<file path="config.mk">
export PLATFORM = ihp-sg13g2
export DESIGN_NAME = halfduplex_pin_ctrl
export DESIGN_NICKNAME = d
export VERILOG_FILES = /design/src/rtl/halfduplex_pin_ctrl_pkg.sv /design/src/rtl/halfduplex_pin_ctrl_pin_sync.sv /design/src/rtl/halfduplex_pin_ctrl.sv
export SDC_FILE = /design/constraint.sdc
export NUM_CORES = 1
export LEC_CHECK = 0
export ABC_AREA = 1
export BUFFER_PORTS_ARGS = -buffer_cell sg13g2_buf_4
export CORE_MARGIN = 20
export CORE_UTILIZATION = 58
export DETAILED_ROUTE_END_ITERATION = 10
export GPL_ROUTABILITY_DRIVEN = 0
export PLACE_DENSITY_LB_ADDON = 0.15
export SLEW_MARGIN = 10
export SYNTH_ARGS = -nofsm -noshare
export SYNTH_HDL_FRONTEND = slang
export SYNTH_SLANG_ARGS = --single-unit
</file>
<file path="constraint.sdc">
create_clock -name clk -period 1.4 [get_ports clk]
set_input_delay 0.28 -clock clk [delete_from_list [all_inputs] [get_ports clk]]
set_output_delay 0.28 -clock clk [all_outputs]
set_load 0.01 [all_outputs]
</file>
<file path="src/rtl/halfduplex_pin_ctrl_pkg.sv">
// Shared types and constants for the half-duplex pin controller:
// FSM state encoding, data-bit count and a TX-state helper.
package halfduplex_pin_ctrl_pkg;

    typedef enum logic [3:0] {
        ST_IDLE     = 4'd0,
        ST_TX_START = 4'd1,
        ST_TX_DATA  = 4'd2,
        ST_TX_STOP  = 4'd3,
        ST_TURN     = 4'd4,
        ST_RX_WAIT  = 4'd5,
        ST_RX_START = 4'd6,
        ST_RX_DATA  = 4'd7,
        ST_RX_STOP  = 4'd8
    } state_t;

    localparam int         DATA_BITS     = 8;
    localparam logic [2:0] LAST_DATA_BIT = 3'(DATA_BITS - 1);

    // The pad is only ever driven while one of the TX states is active.
    function automatic logic is_tx_state(input state_t s);
        return (s == ST_TX_START) || (s == ST_TX_DATA) || (s == ST_TX_STOP);
    endfunction

endpackage

</file>
<file path="src/rtl/halfduplex_pin_ctrl_pin_sync.sv">
// Two-flop synchronizer for the asynchronous pad input. Resets to 1 so the
// idle (pulled-up) line never looks like a start bit coming out of reset.
module pin_sync (
    input  logic clk,
    input  logic reset,
    input  logic i_d,
    output logic o_q
);

    logic r_meta;
    logic r_sync;

    // Two-stage capture of the raw pin level.
    always_ff @(posedge clk or posedge reset) begin
        if (reset) begin
            r_meta <= 1'b1;
            r_sync <= 1'b1;
        end else begin
            r_meta <= i_d;
            r_sync <= r_meta;
        end
    end

    assign o_q = r_sync;

endmodule

</file>
<file path="src/rtl/halfduplex_pin_ctrl.sv">
// Half-duplex 8N1 engine for one bidirectional pad: sends one byte, then
// optionally releases the pin and receives one response byte with timeout.
// All outputs are registered; next-state and next-output values come from a
// single combinational process.
module halfduplex_pin_ctrl
    import halfduplex_pin_ctrl_pkg::*;
#(
    parameter int CLKS_PER_BIT = 16,
    parameter int TURN_CYCLES  = 2,
    parameter int TIMEOUT_BITS = 32
) (
    input  logic       clk,
    input  logic       reset,
    input  logic [7:0] tx_data,
    input  logic       tx_valid,
    input  logic       expect_rx,
    output logic       tx_ready,
    output logic       busy,
    output logic [7:0] rx_data,
    output logic       rx_valid,
    output logic       rx_frame_err,
    output logic       rx_timeout,
    output logic       pad_o,
    output logic       pad_t,
    input  logic       pad_i
);

    localparam int CNT_W  = $clog2(CLKS_PER_BIT);
    localparam int TURN_W = (TURN_CYCLES > 1) ? $clog2(TURN_CYCLES) : 1;
    localparam int TO_W   = $clog2(TIMEOUT_BITS * CLKS_PER_BIT);

    localparam logic [CNT_W-1:0]  CNT_LAST  = CNT_W'(CLKS_PER_BIT - 1);
    localparam logic [CNT_W-1:0]  CNT_HALF  = CNT_W'(CLKS_PER_BIT / 2 - 1);
    localparam logic [TURN_W-1:0] TURN_LAST = TURN_W'(TURN_CYCLES - 1);
    localparam logic [TO_W-1:0]   TO_LAST   = TO_W'(TIMEOUT_BITS * CLKS_PER_BIT - 1);

    state_t              r_state, w_state_d;
    logic [CNT_W-1:0]    r_cnt,   w_cnt_d;
    logic [2:0]          r_bit,   w_bit_d;
    logic [TURN_W-1:0]   r_turn,  w_turn_d;
    logic [TO_W-1:0]     r_to,    w_to_d;
    logic                r_expect, w_expect_d;
    logic                r_pad_t, w_pad_t_d;
    logic                r_pad_o, w_pad_o_d;
    logic                r_tx_ready, w_tx_ready_d;
    logic                r_busy,  w_busy_d;
    logic [7:0]          r_rx_data, w_rx_data_d;
    logic                r_rx_valid, w_rx_valid_d;
    logic                r_rx_ferr,  w_rx_ferr_d;
    logic                r_rx_tout,  w_rx_tout_d;
    logic [7:0]          r_tx_shift;
    logic [7:0]          r_rx_shift;
    logic                w_tx_load;
    logic                w_tx_shift_en;
    logic                w_rx_shift_en;
    logic                w_bit_end;
    logic                w_pin_s;
    logic [TO_W-1:0]     w_to_sat;

    pin_sync u_pin_sync (
        .clk   (clk),
        .reset (reset),
        .i_d   (pad_i),
        .o_q   (w_pin_s)
    );

    // Next-state, counter and registered-output logic for the whole transaction.
    always_comb begin
        w_state_d     = r_state;
        w_cnt_d       = r_cnt;
        w_bit_d       = r_bit;
        w_turn_d      = r_turn;
        w_to_d        = r_to;
        w_expect_d    = r_expect;
        w_pad_o_d     = r_pad_o;
        w_rx_data_d   = r_rx_data;
        w_rx_valid_d  = 1'b0;
        w_rx_ferr_d   = 1'b0;
        w_rx_tout_d   = 1'b0;
        w_tx_load     = 1'b0;
        w_tx_shift_en = 1'b0;
        w_rx_shift_en = 1'b0;
        w_bit_end     = (r_cnt == CNT_LAST);
        // Timeout cycle count keeps running through a false start but must not wrap.
        w_to_sat      = (r_to == TO_LAST) ? r_to : r_to + 1'b1;

        case (r_state)
            ST_IDLE: begin
                if (tx_valid && r_tx_ready) begin
                    w_state_d  = ST_TX_START;
                    w_cnt_d    = '0;
                    w_expect_d = expect_rx;
                    w_tx_load  = 1'b1;
                    w_pad_o_d  = 1'b0;
                end
            end
            ST_TX_START: begin
                if (w_bit_end) begin
                    w_state_d = ST_TX_DATA;
                    w_cnt_d   = '0;
                    w_bit_d   = '0;
                    w_pad_o_d = r_tx_shift[0];
                end else begin
                    w_cnt_d = r_cnt + 1'b1;
                end
            end
            ST_TX_DATA: begin
                if (w_bit_end) begin
                    w_cnt_d = '0;
                    if (r_bit == LAST_DATA_BIT) begin
                        w_state_d = ST_TX_STOP;
                        w_pad_o_d = 1'b1;
                    end else begin
                        w_bit_d       = r_bit + 1'b1;
                        w_tx_shift_en = 1'b1;
                        w_pad_o_d     = r_tx_shift[1];
                    end
                end else begin
                    w_cnt_d = r_cnt + 1'b1;
                end
            end
            ST_TX_STOP: begin
                if (w_bit_end) begin
                    w_cnt_d  = '0;
                    w_turn_d = '0;
                    w_state_d = r_expect ? ST_TURN : ST_IDLE;
                end else begin
                    w_cnt_d = r_cnt + 1'b1;
                end
            end
            ST_TURN: begin
                if (r_turn == TURN_LAST) begin
                    w_state_d = ST_RX_WAIT;
                    w_cnt_d   = '0;
                    w_to_d    = '0;
                end else begin
                    w_turn_d = r_turn + 1'b1;
                end
            end
            ST_RX_WAIT: begin
                if (!w_pin_s) begin
                    w_state_d = ST_RX_START;
                    w_cnt_d   = '0;
                    w_to_d    = w_to_sat;
                end else if (r_to == TO_LAST) begin
                    w_state_d   = ST_IDLE;
                    w_rx_tout_d = 1'b1;
                end else begin
                    w_to_d = r_to + 1'b1;
                end
            end
            ST_RX_START: begin
                w_to_d = w_to_sat;
                if (r_cnt == CNT_HALF) begin
                    w_cnt_d = '0;
                    if (w_pin_s) begin
                        w_state_d = ST_RX_WAIT;
                    end else begin
                        w_state_d = ST_RX_DATA;
                        w_bit_d   = '0;
                    end
                end else begin
                    w_cnt_d = r_cnt + 1'b1;
                end
            end
            ST_RX_DATA: begin
                if (w_bit_end) begin
                    w_cnt_d       = '0;
                    w_rx_shift_en = 1'b1;
                    if (r_bit == LAST_DATA_BIT) begin
                        w_state_d = ST_RX_STOP;
                    end else begin
                        w_bit_d = r_bit + 1'b1;
                    end
                end else begin
                    w_cnt_d = r_cnt + 1'b1;
                end
            end
            ST_RX_STOP: begin
                if (w_bit_end) begin
                    w_cnt_d   = '0;
                    w_state_d = ST_IDLE;
                    if (w_pin_s) begin
                        w_rx_data_d  = r_rx_shift;
                        w_rx_valid_d = 1'b1;
                    end else begin
                        w_rx_ferr_d = 1'b1;
                    end
                end else begin
                    w_cnt_d = r_cnt + 1'b1;
                end
            end
            default: begin
                w_state_d = ST_IDLE;
            end
        endcase

        // Pad outputs and handshake follow the state being entered, so the pin
        // is released on the same edge that leaves the TX states.
        w_pad_t_d = !is_tx_state(w_state_d);
        if (w_pad_t_d) begin
            w_pad_o_d = 1'b1;
        end
        w_tx_ready_d = (w_state_d == ST_IDLE);
        w_busy_d     = (w_state_d != ST_IDLE);
    end

    // Control state, counters and registered outputs; reset releases the pin at once.
    always_ff @(posedge clk or posedge reset) begin
        if (reset) begin
            r_state    <= ST_IDLE;
            r_cnt      <= '0;
            r_bit      <= '0;
            r_turn     <= '0;
            r_to       <= '0;
            r_expect   <= 1'b0;
            r_pad_t    <= 1'b1;
            r_pad_o    <= 1'b1;
            r_tx_ready <= 1'b1;
            r_busy     <= 1'b0;
            r_rx_data  <= 8'h00;
            r_rx_valid <= 1'b0;
            r_rx_ferr  <= 1'b0;
            r_rx_tout  <= 1'b0;
        end else begin
            r_state    <= w_state_d;
            r_cnt      <= w_cnt_d;
            r_bit      <= w_bit_d;
            r_turn     <= w_turn_d;
            r_to       <= w_to_d;
            r_expect   <= w_expect_d;
            r_pad_t    <= w_pad_t_d;
            r_pad_o    <= w_pad_o_d;
            r_tx_ready <= w_tx_ready_d;
            r_busy     <= w_busy_d;
            r_rx_data  <= w_rx_data_d;
            r_rx_valid <= w_rx_valid_d;
            r_rx_ferr  <= w_rx_ferr_d;
            r_rx_tout  <= w_rx_tout_d;
        end
    end

    // TX and RX shift registers; contents are only meaningful inside a frame.
    always_ff @(posedge clk) begin
        if (w_tx_load) begin
            r_tx_shift <= tx_data;
        end else if (w_tx_shift_en) begin
            r_tx_shift <= {1'b0, r_tx_shift[7:1]};
        end
        if (w_rx_shift_en) begin
            r_rx_shift <= {w_pin_s, r_rx_shift[7:1]};
        end
    end

    assign tx_ready     = r_tx_ready;
    assign busy         = r_busy;
    assign rx_data      = r_rx_data;
    assign rx_valid     = r_rx_valid;
    assign rx_frame_err = r_rx_ferr;
    assign rx_timeout   = r_rx_tout;
    assign pad_o        = r_pad_o;
    assign pad_t        = r_pad_t;

endmodule

</file>
* Yosys cells after proc, flatten, opt, wreduce, memory -nomap -nowiden
Cells that the tools add are included.
Operators by class: multiplexer cells 57, add/sub/neg operators 4, equal/unequal tests 29, reduce and logical (&&, ||, !) cells 22
Operators with widths (count):
- $mux 4 | 17
- $pmux 4 s9 | 1
- $mux 1 | 23
- $eq 4x3->1 const B | 5
- $pmux 4 s5 | 1
- $mux 3 | 6
- $mux 9 | 2
- $ne 2x2->1 const B | 9
- $pmux 9 s2 | 1
- $eq 4x2->1 const B | 4
- $mux 8 | 2
- $add 9x1->9 const B | 1
- $eq 9x9->1 const B | 1
- $ne 3x3->1 const B | 3
- $pmux 3 s3 | 1
- $eq 4x1->1 const B | 2
- $eq 4x4->1 const B | 2
- $logic_not 4->1 | 2
- $reduce_and 4->1 | 2
- $reduce_and 3->1 | 2
- $reduce_and 6->1 | 1
- $reduce_bool 2->1 | 3
- $reduce_bool 5->1 | 1
- $reduce_or 5->1 | 1
- 16 further kinds | 19
Storage, ports and cells: word-level logic and storage cells 130, output and inout port bits 15, input port bits 13, register bits 55

* Depth between registers and ports, before layout
Gate-level depths: netlist of the first run.
depth after elaboration 9, mapped depth 11, depth with buffers taken out 11

* By module
From an unflattened synthesis of the first run, not the netlist that was laid out.
Unflattened totals: cell total of the unflattened synthesis 306, area, all modules 4822.5 um2
By module, submodules not included:
- halfduplex_pin_ctrl | cells each 301, area an instance 4702.7 um2, times used 1, sequential area each 2596.4 um2
- pin_sync | cells each 5, area an instance 119.8 um2, times used 1, sequential area each 98.0 um2

* Least setup slack after synthesis of the first run
No wires, ideal clock.
kind reg2reg, start point register r_cnt[0], end point register r_tx_shift[5], setup time 0.126 ns, data required time 1.274 ns, period minus slack after synthesis 1.085 ns, path buffers 2, setup slack 0.315 ns, arrival time 0.959 ns, stages on the path, launching flop included 10, cell sequence dfrbpq_1 nand2_2 nor3_2 inv_2 nor2_1 a21o_1 buf_2 buf_8 nand2_1 o21ai_1
Between the ends: longest elaborated chain between the ends 4
RTL lines:
- start, declared | RTL line halfduplex_pin_ctrl.sv:38 | logic [CNT_W-1:0] r_cnt, w_cnt_d;
- start signal, assigned | RTL line halfduplex_pin_ctrl.sv:227 | r_cnt <= w_cnt_d;
- $eq 4x4->1 | RTL line halfduplex_pin_ctrl.sv:83 | w_bit_end = (r_cnt == CNT_LAST);
- $mux 1 | RTL line halfduplex_pin_ctrl.sv:108 | if (w_bit_end) begin
- $mux 1 | RTL line halfduplex_pin_ctrl.sv:87 | case (r_state)
- $reduce_bool 2->1 (no line)
- end signal, assigned | RTL line halfduplex_pin_ctrl.sv:246 | r_tx_shift <= tx_data;
- end signal, assigned | RTL line halfduplex_pin_ctrl.sv:248 | r_tx_shift <= {1'b0, r_tx_shift[7:1]};
- end, declared | RTL line halfduplex_pin_ctrl.sv:51 | logic [7:0] r_tx_shift;
No other way between the ends. A chain may end at the register's enable or synchronous reset.

* Final worst setup path of the first run
start point register r_state[2], end point register r_to[4]
Between the ends: longest elaborated chain between the ends 4
RTL lines:
- start, declared | RTL line halfduplex_pin_ctrl.sv:37 | state_t r_state, w_state_d;
- start signal, assigned | RTL line halfduplex_pin_ctrl.sv:226 | r_state <= w_state_d;
- $eq 4x3->1 | RTL line halfduplex_pin_ctrl.sv:87
- $reduce_or 2->1 (no line)
- $ne 2x2->1 (no line) / $reduce_bool 2->1 (equally long branches)
- $reduce_and 3->1 (no line)
- end signal, assigned | RTL line halfduplex_pin_ctrl.sv:230 | r_to <= w_to_d;
- end, declared | RTL line halfduplex_pin_ctrl.sv:41 | logic [TO_W-1:0] r_to, w_to_d;
Several ways; a longest one is shown, not always the timed one.

==> summary.txt, run 1 <==
Finish
  • Filler instances: just under 400
  • Final layout net count: approximately 400
  • Post-route cell area: ~5600 sq um
  • Area growth syn-to-layout: 17.0%
  • Finished Layout Cells: ~380
  • Layout cell share with drive strength beyond 1: between 10% and 20%
  • N_diodes: 0

Synth
  • Synth top area share: 56.1%
  • Count leader, synth: dfrbpq_1
  • Most used DFF post-synth: dfrbpq_1
  • Top cell type by total area after synthesis: dfrbpq_1
  • Synthesized area: 4800 sq um
  • Combinational family with the most area after synthesis: simple AND/OR/NAND/NOR gates
  • Compound-Gate Fraction of Synth Area: 10.8%
  • Post-synthesis xor/xnor area fraction: 0%
  • Synth warn: 1
  • Synth cell count leaders: dfrbpq_1 (55), inv_1 (52), nand2_1 (50)
  • Cells after synthesis: between 300 and 400
  • Largest cells by area after synthesis: dfrbpq_1 (56%), nand2_1 (7.6%), o21ai_1 (7.0%)
  • Post-synthesis simple-gate area fraction: approximately 25%
  • Average cell area after synthesis: about 15 sq um
  • Cell variety after synth: 28
  • Register bit total from synthesis: between 50 and 60
  • Fraction of synthesized area in multiplexers: less than 1%
  • Post-synthesis sequential area ratio: between 50% and 60%

Clock network
  • Clk slew on worst S/H paths: 0.05 ns
  • CTS tree: done
  • # hold bufs at CTS: 0
  • H-tree levels: 3
  • Skew-Pair Late Insertion Delay: around 0.23 ns
  • Root Buffer: buf_4
  • CTS Buffer Depth: 2
  • CTS Buf Count: 9
  • Clock sinks: 55

Timing
  • Final setup margin: between 0.1 and 0.15 ns
  • Tcrit/Tclk final: 91.1%
  • Hold Violations, Final: 0
  • Worst hold slack: between 0.15 and 0.2 ns
  • Max-slew headroom: 90.1%
  • Fmax: slightly below 0.8 GHz
  • Total negative slack: 0 ns
  • Slew Viols, Final: 0
  • Final setup vio count: 0
  • Clk_skew: around 0.0049 ns
  • Tmin final: about 1.3 ns
  • Least-Margin Pin Slew: around 0.25 ns
  • Number of max-fanout violations in the final report: 0

Floorplan
  • Die width: about 130 um
  • Core ar.: around 8000 sq um
  • Initial core utilization: between 60 and 70%
  • Row cnt: 23
  • Die area: around 17000 sq um
  • Ports: 28
  • Chip Height: between 100 and 150 um
  • N_taps: 0

Hold path
  • Hold path depth: 2
  • Hold Crit Class: input pin to register

Critical path
  • Cells on worst reg2reg path: 11
  • Reg2reg start: r_state[2]$_DFF_PP0_
  • Worst-path fanout max: 6
  • Critical Path Source Type: register
  • Reg-to-Reg End: r_to[4]$_DFFE_PP0P_
  • Flop2flop setup slack: ~0.12 ns
  • Crit path required time: 1.51 ns
  • Worst Setup EP: r_to[4]$_DFFE_PP0P_
  • CP startpoint: r_state[2]$_DFF_PP0_
  • Endpoint class of the critical path: register
  • Worst EP arrival: approximately 1.4 ns
  • Kind of critical path: register to register

GRT
  • Total track usage: approximately 6.2%
  • Overflow after GRT: 0
  • Largest net degree at the start of global routing: 9
  • Vias in the first global route: about 2200
  • Initial antenna violation count: 0
  • First-pass GRT wire length: about 12000 um

Routing
  • 1st-iter DRT viols: 97
  • DRC: 0
  • Vias per inst: about 5.6
  • Via count: 2135
  • Post-DRT Antenna Nets: 0
  • Routed WL: about 7400 um
  • Wire per inst: roughly 19 um
  • Drt pass-1 iters: 4

Place
  • DP Area: 5390 sq um
  • # port buffers: 27
  • Pre-CTS WS: approximately 0.071 ns
  • Detail Placement HPWL: between 5000 and 6000 um
  • Post-placement cell count: approximately 370

Power and ir drop
  • VDD IR max: approximately 12000 uV
  • Pwr Density: between 400 and 500 nW/um^2
  • Pleak: between 150 and 200 nW

Job
  • Max Cap Viol: 0

Outcome
  • Status: finished clean
==> flip-flops by register name, indices dropped and copies added (netlist names), 3 cells and up <==
name        cells
r_to            9
r_rx_shift      8
r_tx_shift      8
rx_data         8
r_cnt           4
r_state         4
r_bit           3
==> through the flow <==
stage | utilization, % | power (mW)
3_5_place_dp | 68.3 | 2.19
2_1_floorplan | - | 2.15
3_3_place_gp | 68.3 | 2.19
5_1_grt | 71.3 | 2.78
4_1_cts | 70.0 | 2.73
6_report | 71.3 | 2.71
==> power by group <==
group	switching (mW)	total, mW	internal [mW]
Combinational	0.0355	0.0666	0.0310
Sequential	0.00394	2.10	2.09
Clock	0.309	0.548	0.239
==> kinds of logic after synthesis <==
kind of cell,count (synthesis)
buf+inv,59
flops,55
other cells,1
compound gates,56
simple gates,138
mux,2
==> final cells by class <==
cell class | instances | area (sq um) | share of cell area (%)
clock buffers | 9 | 131 | 2.32
clock inverters | 1 | 5.44 | 0.0968
inverters | 54 | 298 | 5.29
multi-input cells | 196 | 1750 | 31.2
flip-flops and latches | 55 | 2690 | 47.9
tie cells | 16 | 116 | 2.07
repair buffers | 53 | 626 | 11.1
==> worst min-delay path by stage <==
| stage | endpoint | start |
|---|---|---|
| CTS | u_pin_sync.r_meta$_DFF_PP1_ | pad_i |
| detailed placement | u_pin_sync.o_q$_DFF_PP1_ | u_pin_sync.r_meta$_DFF_PP1_ |
| global route | u_pin_sync.r_meta$_DFF_PP1_ | pad_i |
| global placement | u_pin_sync.o_q$_DFF_PP1_ | u_pin_sync.r_meta$_DFF_PP1_ |
| finish | u_pin_sync.r_meta$_DFF_PP1_ | pad_i |
| floorplan | u_pin_sync.o_q$_DFF_PP1_ | u_pin_sync.r_meta$_DFF_PP1_ |
==> what timing repair did <==
action,4_1_cts,5_1_grt
setup buffers,0,8
gates resized for setup,0,2
hold endpoints to repair,0,0
setup endpoints to repair,0,17
==> critical path: stages, from the launching register on <==
cell and delay [ns]:
dfrbpq_1 0.22, inv_1 0.05, nor2_2 0.08, inv_2 0.07, nor2_1 0.08, nor2b_1 0.11, nor2b_2 0.14, buf_8 0.09
nand2b_2 0.06, nor2_2 0.08, nand2_1 0.08, a21oi_1 0.08
==> layout by cell type (no fill, tap or decap), types with 3 or more instances in the layout <==
cell type / instances
nor2_2: 6
nor2b_1: 9
nor3_2: 5
and2_1: 4
inv_1: 53
o21ai_1: 37
buf_1: 20
nand2b_1: 5
dfrbpq_1: 55
nor2_1: 31
nand2_2: 6
nor2b_2: 4
buf_4: 37
tiehi: 16
nand2_1: 49
buf_2: 3
nor3_1: 6
nand3_1: 8
a21oi_1: 15
==> metal layers <==
| metal | vias up | global-route usage [%] | wire length (um) |
|---|---|---|---|
| Metal5 | - | 0 | 36 |
| Metal2 | 932 | 16.2 | 4060 |
| Metal4 | 3 | 0 | 226 |
| Metal1 | 1162 | - | - |
| Metal3 | 38 | 9.51 | 3130 |
(Power assumes the default switching activity.)
==> run 2, diff against run 1 <==
Settings changed: CORE_UTILIZATION 58 to 60.
Clock period 1.4 ns to 1.5 ns, I/O delays scaled along.
==> run 2 against run 1 <==
  * Global-route usage up 0.17 points
  * Sequential cell count stayed put
  * Routed wire length is 2.4% lower
  * Core utilization increased by 2.9 points
  * Sequential share of layout area is 1.0 points higher
  * Critical path depth down 1
  * Largest power group unchanged
  * Highest routed layer is now Metal4
==> summary.txt, run 2 (synthesis results as in run 1) <==
Routing
  • 1st-iter DRT viols: 91
  • Via count: around 2000
  • Vias per inst: between 5 and 6
  • Drt pass-1 iters: 4
  • Post-DRT Antenna Nets: 0
  • Wire per inst: 19.4 um
  • DRC: 0
  • Routed WL: slightly above 7000 um

Timing
  • Slew Viols, Final: 0
  • Least-Margin Pin Slew: about 0.33 ns
  • Hold Violations, Final: 0
  • Total negative slack: 0 ns
  • Worst hold slack: 0.200 ns
  • Max-slew headroom: 87.0%
  • Final setup vio count: 0
  • Clk_skew: between 0.005 and 0.006 ns
  • RSZ-0062 raised after global routing: no
  • Tcrit/Tclk final: just under 90%
  • Tmin final: 1.31 ns
  • Number of max-fanout violations in the final report: 0
  • Fmax: roughly 0.76 GHz

Critical path
  • CP Cell Sequence: inv_1, nor2_2, inv_2, nor2_1, nor2b_1, nor2b_2, nand3_1, nor2_1, nor2_1, nor2_1
  • CP top delay family: simple AND/OR/NAND/NOR gates
  • CP bufs+invs: 2
  • Flop2flop setup slack: 0.19 ns
  • Slowest cell on the critical path: dfrbpq_1
  • Kind of critical path: register to register
  • Worst path most repeated cell: nor2_1
  • Worst-path fanout max: 6
  • Critical Path Source Type: register
  • Endpoint class of the critical path: register
  • CP max stage delay: between 0.2 and 0.25 ns
  • Crit path required time: 1.60 ns
  • Worst EP arrival: between 1 and 1.5 ns

Clock network
  • Skew-Pair Late Insertion Delay: 0.22 ns
  • CTS Buf Count: 9
  • Clk slew on worst S/H paths: roughly 0.050 ns
  • CTS Buffer Depth: 2
  • # hold bufs at CTS: 0
  • PostCTS Resize Cnt: 0
  • Clock sinks: 55
  • H-tree levels: 3
  • Post-CTS Setup Bufs: 0
  • CTS tree: done
  • Root Buffer: buf_4

Power and ir drop
  • Switching pwr: between 300 and 400 uW
  • Pleak: ~150 nW
  • Pwr Density: between 400 and 500 nW/um^2
  • Pint: approximately 2.2 mW
  • Logic pwr share: under 10%
  • VDD IR max: around 7300 uV
  • Power Total: around 2.5 mW
  • Clock share of power: ~20%
  • Switch share: between 10% and 20%
  • Sequential power share: just under 80%

Finish
  • Most common cell after layout, fill and taps aside: dfrbpq_1
  • Filler instances: roughly 330
  • Most frequent cells in the layout: dfrbpq_1 (55), inv_1 (53), nand2_1 (50)
  • Area growth syn-to-layout: 14.6%
  • N_diodes: 0
  • Max reg flops: 9
  • Reg with most FFs: r_to
  • Final layout net count: 388
  • Layout cell share with drive strength beyond 1: between 15 and 20%

GRT
  • Initial antenna violation count: 0
  • Vias in the first global route: around 2000
  • Total track usage: 6.39%
  • First-pass GRT wire length: between 10000 and 15000 um
  • Largest net degree at the start of global routing: 9
  • Overflow after GRT: 0

Floorplan
  • Row cnt: 22
  • Ports: 28
  • Core ar.: roughly 7400 sq um
  • Initial core utilization: 64.7%
  • Die width: 129 um
  • N_taps: 0
  • Chip Height: ~130 um
  • Die area: 16800 sq um

Outcome
  • Status: finished clean

Place
  • Detail Placement HPWL: ~6000 um
  • # port buffers: 27

Job
  • Max Cap Viol: 0

Hold path
  • Hold Crit Class: input pin to register
[run 2: layout make-up]
class | instances | area [sq um] | share of cell area, %
sequential | 55 | 2690 | 48.9
multi-input combinational | 196 | 1750 | 31.7
timing repair buffer | 43 | 515 | 9.36
inverter | 54 | 298 | 5.41
clock buffer | 9 | 131 | 2.37
tie | 16 | 116 | 2.11
clock inverter | 1 | 5.44 | 0.0989
[run 2: worst register-to-register path: stages (launching register included)]
cell      delay (ns)
dfrbpq_1        0.22
inv_1           0.05
nor2_2          0.07
inv_2           0.07
nor2_1          0.08
nor2b_1         0.11
nor2b_2         0.18
nand3_1         0.17
nor2_1          0.11
nor2_1          0.05
nor2_1          0.07
[run 2: final timing paths]
kind / to / startpoint / depth (start not counted)
worst max-delay path: r_to[6]$_DFFE_PP0P_ / r_state[2]$_DFF_PP0_ / 10
worst min-delay path: u_pin_sync.r_meta$_DFF_PP1_ / pad_i / 2
worst max register to register: r_to[6]$_DFFE_PP0P_ / r_state[2]$_DFF_PP0_ / 10
worst min register to register: u_pin_sync.o_q$_DFF_PP1_ / u_pin_sync.r_meta$_DFF_PP1_ / 0
max in group asynchronous: u_pin_sync.o_q$_DFF_PP1_ / reset / 4
min in group asynchronous: rx_frame_err$_DFF_PP0_ / reset / 2
[run 2: through the flow]
step                cell area (sq um)  instances  utilization [%]  setup WS [ns]
floorplan                        4910        326                -          0.313
global placement                 5370        364             72.3          0.227
detailed placement               5370        364             72.3          0.174
CTS                              5500        374             74.1          0.191
global route                     5500        374             74.1         0.0502
finish                           5500        374             74.1          0.191
[run 2: layer usage]
layer | track usage, % | wire length (um) | vias to the layer above
Metal2 | 16.0 | 3900 | 841
Metal4 | 0.317 | 228 | 0
Metal5 | 0 | 0 | -
Metal3 | 10.0 | 3140 | 32
Metal1 | - | - | 1131
[run 2: power by group through the flow]
stage          Clock [mW]  Combinational, mW  Sequential [mW]
2_1_floorplan           0             0.0297             1.98
3_3_place_gp            0             0.0598             1.98
3_5_place_dp            0             0.0610             1.98
4_1_cts             0.524             0.0612             1.96
5_1_grt             0.582             0.0677             1.95
6_report            0.506             0.0610             1.96
==> run 3, diff against run 2 <==
Settings changed: CORE_ASPECT_RATIO set to 0.8.
==> run 3 against run 2 <==
  * Non-clock buffer count down 1
  * Design area increased by 0.16%
  * Cell count shrank 0.27%
  * Critical path type unchanged
  * Critical endpoint unchanged
  * Largest cell class unchanged
==> summary.txt, run 3 (synthesis results as in run 1) <==
Critical path
  • Worst-path fanout max: 6
  • CP startpoint: r_state[1]$_DFF_PP0_
  • Reg-to-Reg End: r_to[6]$_DFFE_PP0P_
  • CP Cell Sequence: nor2_2, nand2_1, nor2_1, nor2b_1, nor2b_2, nand3_1, nor2_1, nor2_1, nor2_1
  • Flop2flop setup slack: approximately 0.15 ns
  • Kind of critical path: register to register
  • Endpoint class of the critical path: register
  • Slowest cell on the critical path: dfrbpq_1
  • CP max stage delay: 0.24 ns
  • Worst EP arrival: roughly 1.5 ns
  • Worst path most repeated cell: nor2_1
  • Crit path required time: 1.62 ns
  • Critical Path Source Type: register
  • Worst Setup EP: r_to[6]$_DFFE_PP0P_
  • Cells on worst reg2reg path: 9
  • Reg2reg start: r_state[1]$_DFF_PP0_

Floorplan
  • Ports: 28
  • N_taps: 0
  • Die width: between 100 and 150 um
  • Chip Height: around 120 um
  • Die area: 16800 sq um
  • Row cnt: 20
  • Initial core utilization: 63.7%
  • Core ar.: 7550 sq um

Timing
  • Final setup vio count: 0
  • Worst hold slack: between 0.15 and 0.2 ns
  • Least-Margin Pin Slew: around 0.32 ns
  • Fmax: between 0.7 and 0.8 GHz
  • Number of max-fanout violations in the final report: 0
  • Hold Violations, Final: 0
  • Total negative slack: 0 ns
  • Max-slew headroom: between 80 and 90%
  • Final setup margin: 0.147 ns
  • Slew Viols, Final: 0
  • Tcrit/Tclk final: approximately nine tenths
  • Clk_skew: roughly 0.0058 ns
  • Tmin final: ~1.4 ns
  • RSZ-0062 raised after global routing: no

GRT
  • First-pass GRT wire length: ~12000 um
  • Largest net degree at the start of global routing: 9
  • Initial antenna violation count: 0
  • Overflow after GRT: 0
  • Vias in the first global route: 2116
  • Total track usage: between 6 and 7%

Clock network
  • CTS Buffer Depth: 2
  • CTS tree: done
  • CTS Buf Count: 9
  • Clk slew on worst S/H paths: roughly 0.050 ns
  • Skew-Pair Late Insertion Delay: roughly 0.24 ns
  • # hold bufs at CTS: 0
  • H-tree levels: 3
  • Root Buffer: buf_4
  • Clock sinks: between 50 and 60
  • Post-CTS Setup Bufs: 0
  • PostCTS Resize Cnt: 0

Place
  • # port buffers: 27
  • Detail Placement HPWL: 6010 um
  • DP Area: 5380 sq um
  • Pre-CTS WS: approximately 0.18 ns

Finish
  • Filler instances: around 350
  • Final layout net count: between 300 and 400
  • Layout cell share with drive strength beyond 1: roughly 16%
  • Reg with most FFs: r_to
  • Area growth syn-to-layout: 14.8%
  • Most common cell after layout, fill and taps aside: dfrbpq_1
  • N_diodes: 0
  • Max reg flops: 9
  • Post-layout util: 73.1%
  • Post-route cell area: approximately 5500 sq um
  • Most frequent cells in the layout: dfrbpq_1 (55), inv_1 (53), nand2_1 (50)

Hold path
  • Hold path depth: 2
  • Hold Crit Class: input pin to register

Routing
  • Drt pass-1 iters: 4
  • DRC: 0
  • Routed WL: ~7600 um
  • Via count: a little over 2000
  • Wire per inst: about 20 um
  • 1st-iter DRT viols: 140
  • Vias per inst: about 5.5
  • Post-DRT Antenna Nets: 0

Power and ir drop
  • Pleak: ~160 nW
  • VDD IR max: ~19000 uV
  • Pwr Density: 459 nW/um^2

Outcome
  • Status: finished clean

Job
  • Max Cap Viol: 0
## run 3: cell types whose count changed in the layout (fill, tap and decap cells not counted), sizes merged
cell,change
buf,-1
## run 3: power breakdown
group          switching, mW  total (mW)  internal (mW)
sequential           0.00370        1.96           1.95
clock                  0.290       0.513          0.223
combinational         0.0332      0.0620         0.0287
total                  0.327        2.53           2.20
## run 3: layer usage
| layer | vias up | track usage [%] | wire length [um] |
|---|---|---|---|
| Metal4 | 2 | 0 | 196 |
| Metal1 | 1135 | - | - |
| Metal5 | - | 0 | 8 |
| Metal2 | 894 | 15.5 | 3800 |
| Metal3 | 39 | 11.5 | 3570 |
## run 3: metrics by stage
| step | cells | power, mW |
|---|---|---|
| floorplan | 326 | 2.01 |
| global placement | 363 | 2.04 |
| detailed placement | 363 | 2.04 |
| CTS | 373 | 2.54 |
| global route | 373 | 2.60 |
| finish | 373 | 2.53 |
## run 3: worst min path at each step
stage                                startpoint  slack [ns]                           to
global route                              pad_i        0.16  u_pin_sync.r_meta$_DFF_PP1_
global placement    u_pin_sync.r_meta$_DFF_PP1_        0.19     u_pin_sync.o_q$_DFF_PP1_
detailed placement  u_pin_sync.r_meta$_DFF_PP1_        0.19     u_pin_sync.o_q$_DFF_PP1_
CTS                                       pad_i        0.17  u_pin_sync.r_meta$_DFF_PP1_
floorplan           u_pin_sync.r_meta$_DFF_PP1_        0.18     u_pin_sync.o_q$_DFF_PP1_
finish                                    pad_i        0.18  u_pin_sync.r_meta$_DFF_PP1_
## run 3: worst max-delay path, delay by kind of cell, from the launching register on
kind | cells | cell delay (ns)
flops | 1 | 0.24
simple gates | 9 | 0.97
## run 3: final cells by class
| type | instances | area [sq um] | area share [%] |
|---|---|---|---|
| Sequential cell | 55 | 2690 | 48.9 |
| Multi-Input combinational cell | 196 | 1750 | 31.7 |
| Timing Repair Buffer | 42 | 524 | 9.51 |
| Inverter | 54 | 298 | 5.40 |
| Clock buffer | 9 | 131 | 2.37 |
| Tie cell | 16 | 116 | 2.11 |
| Clock inverter | 1 | 5.44 | 0.0987 |
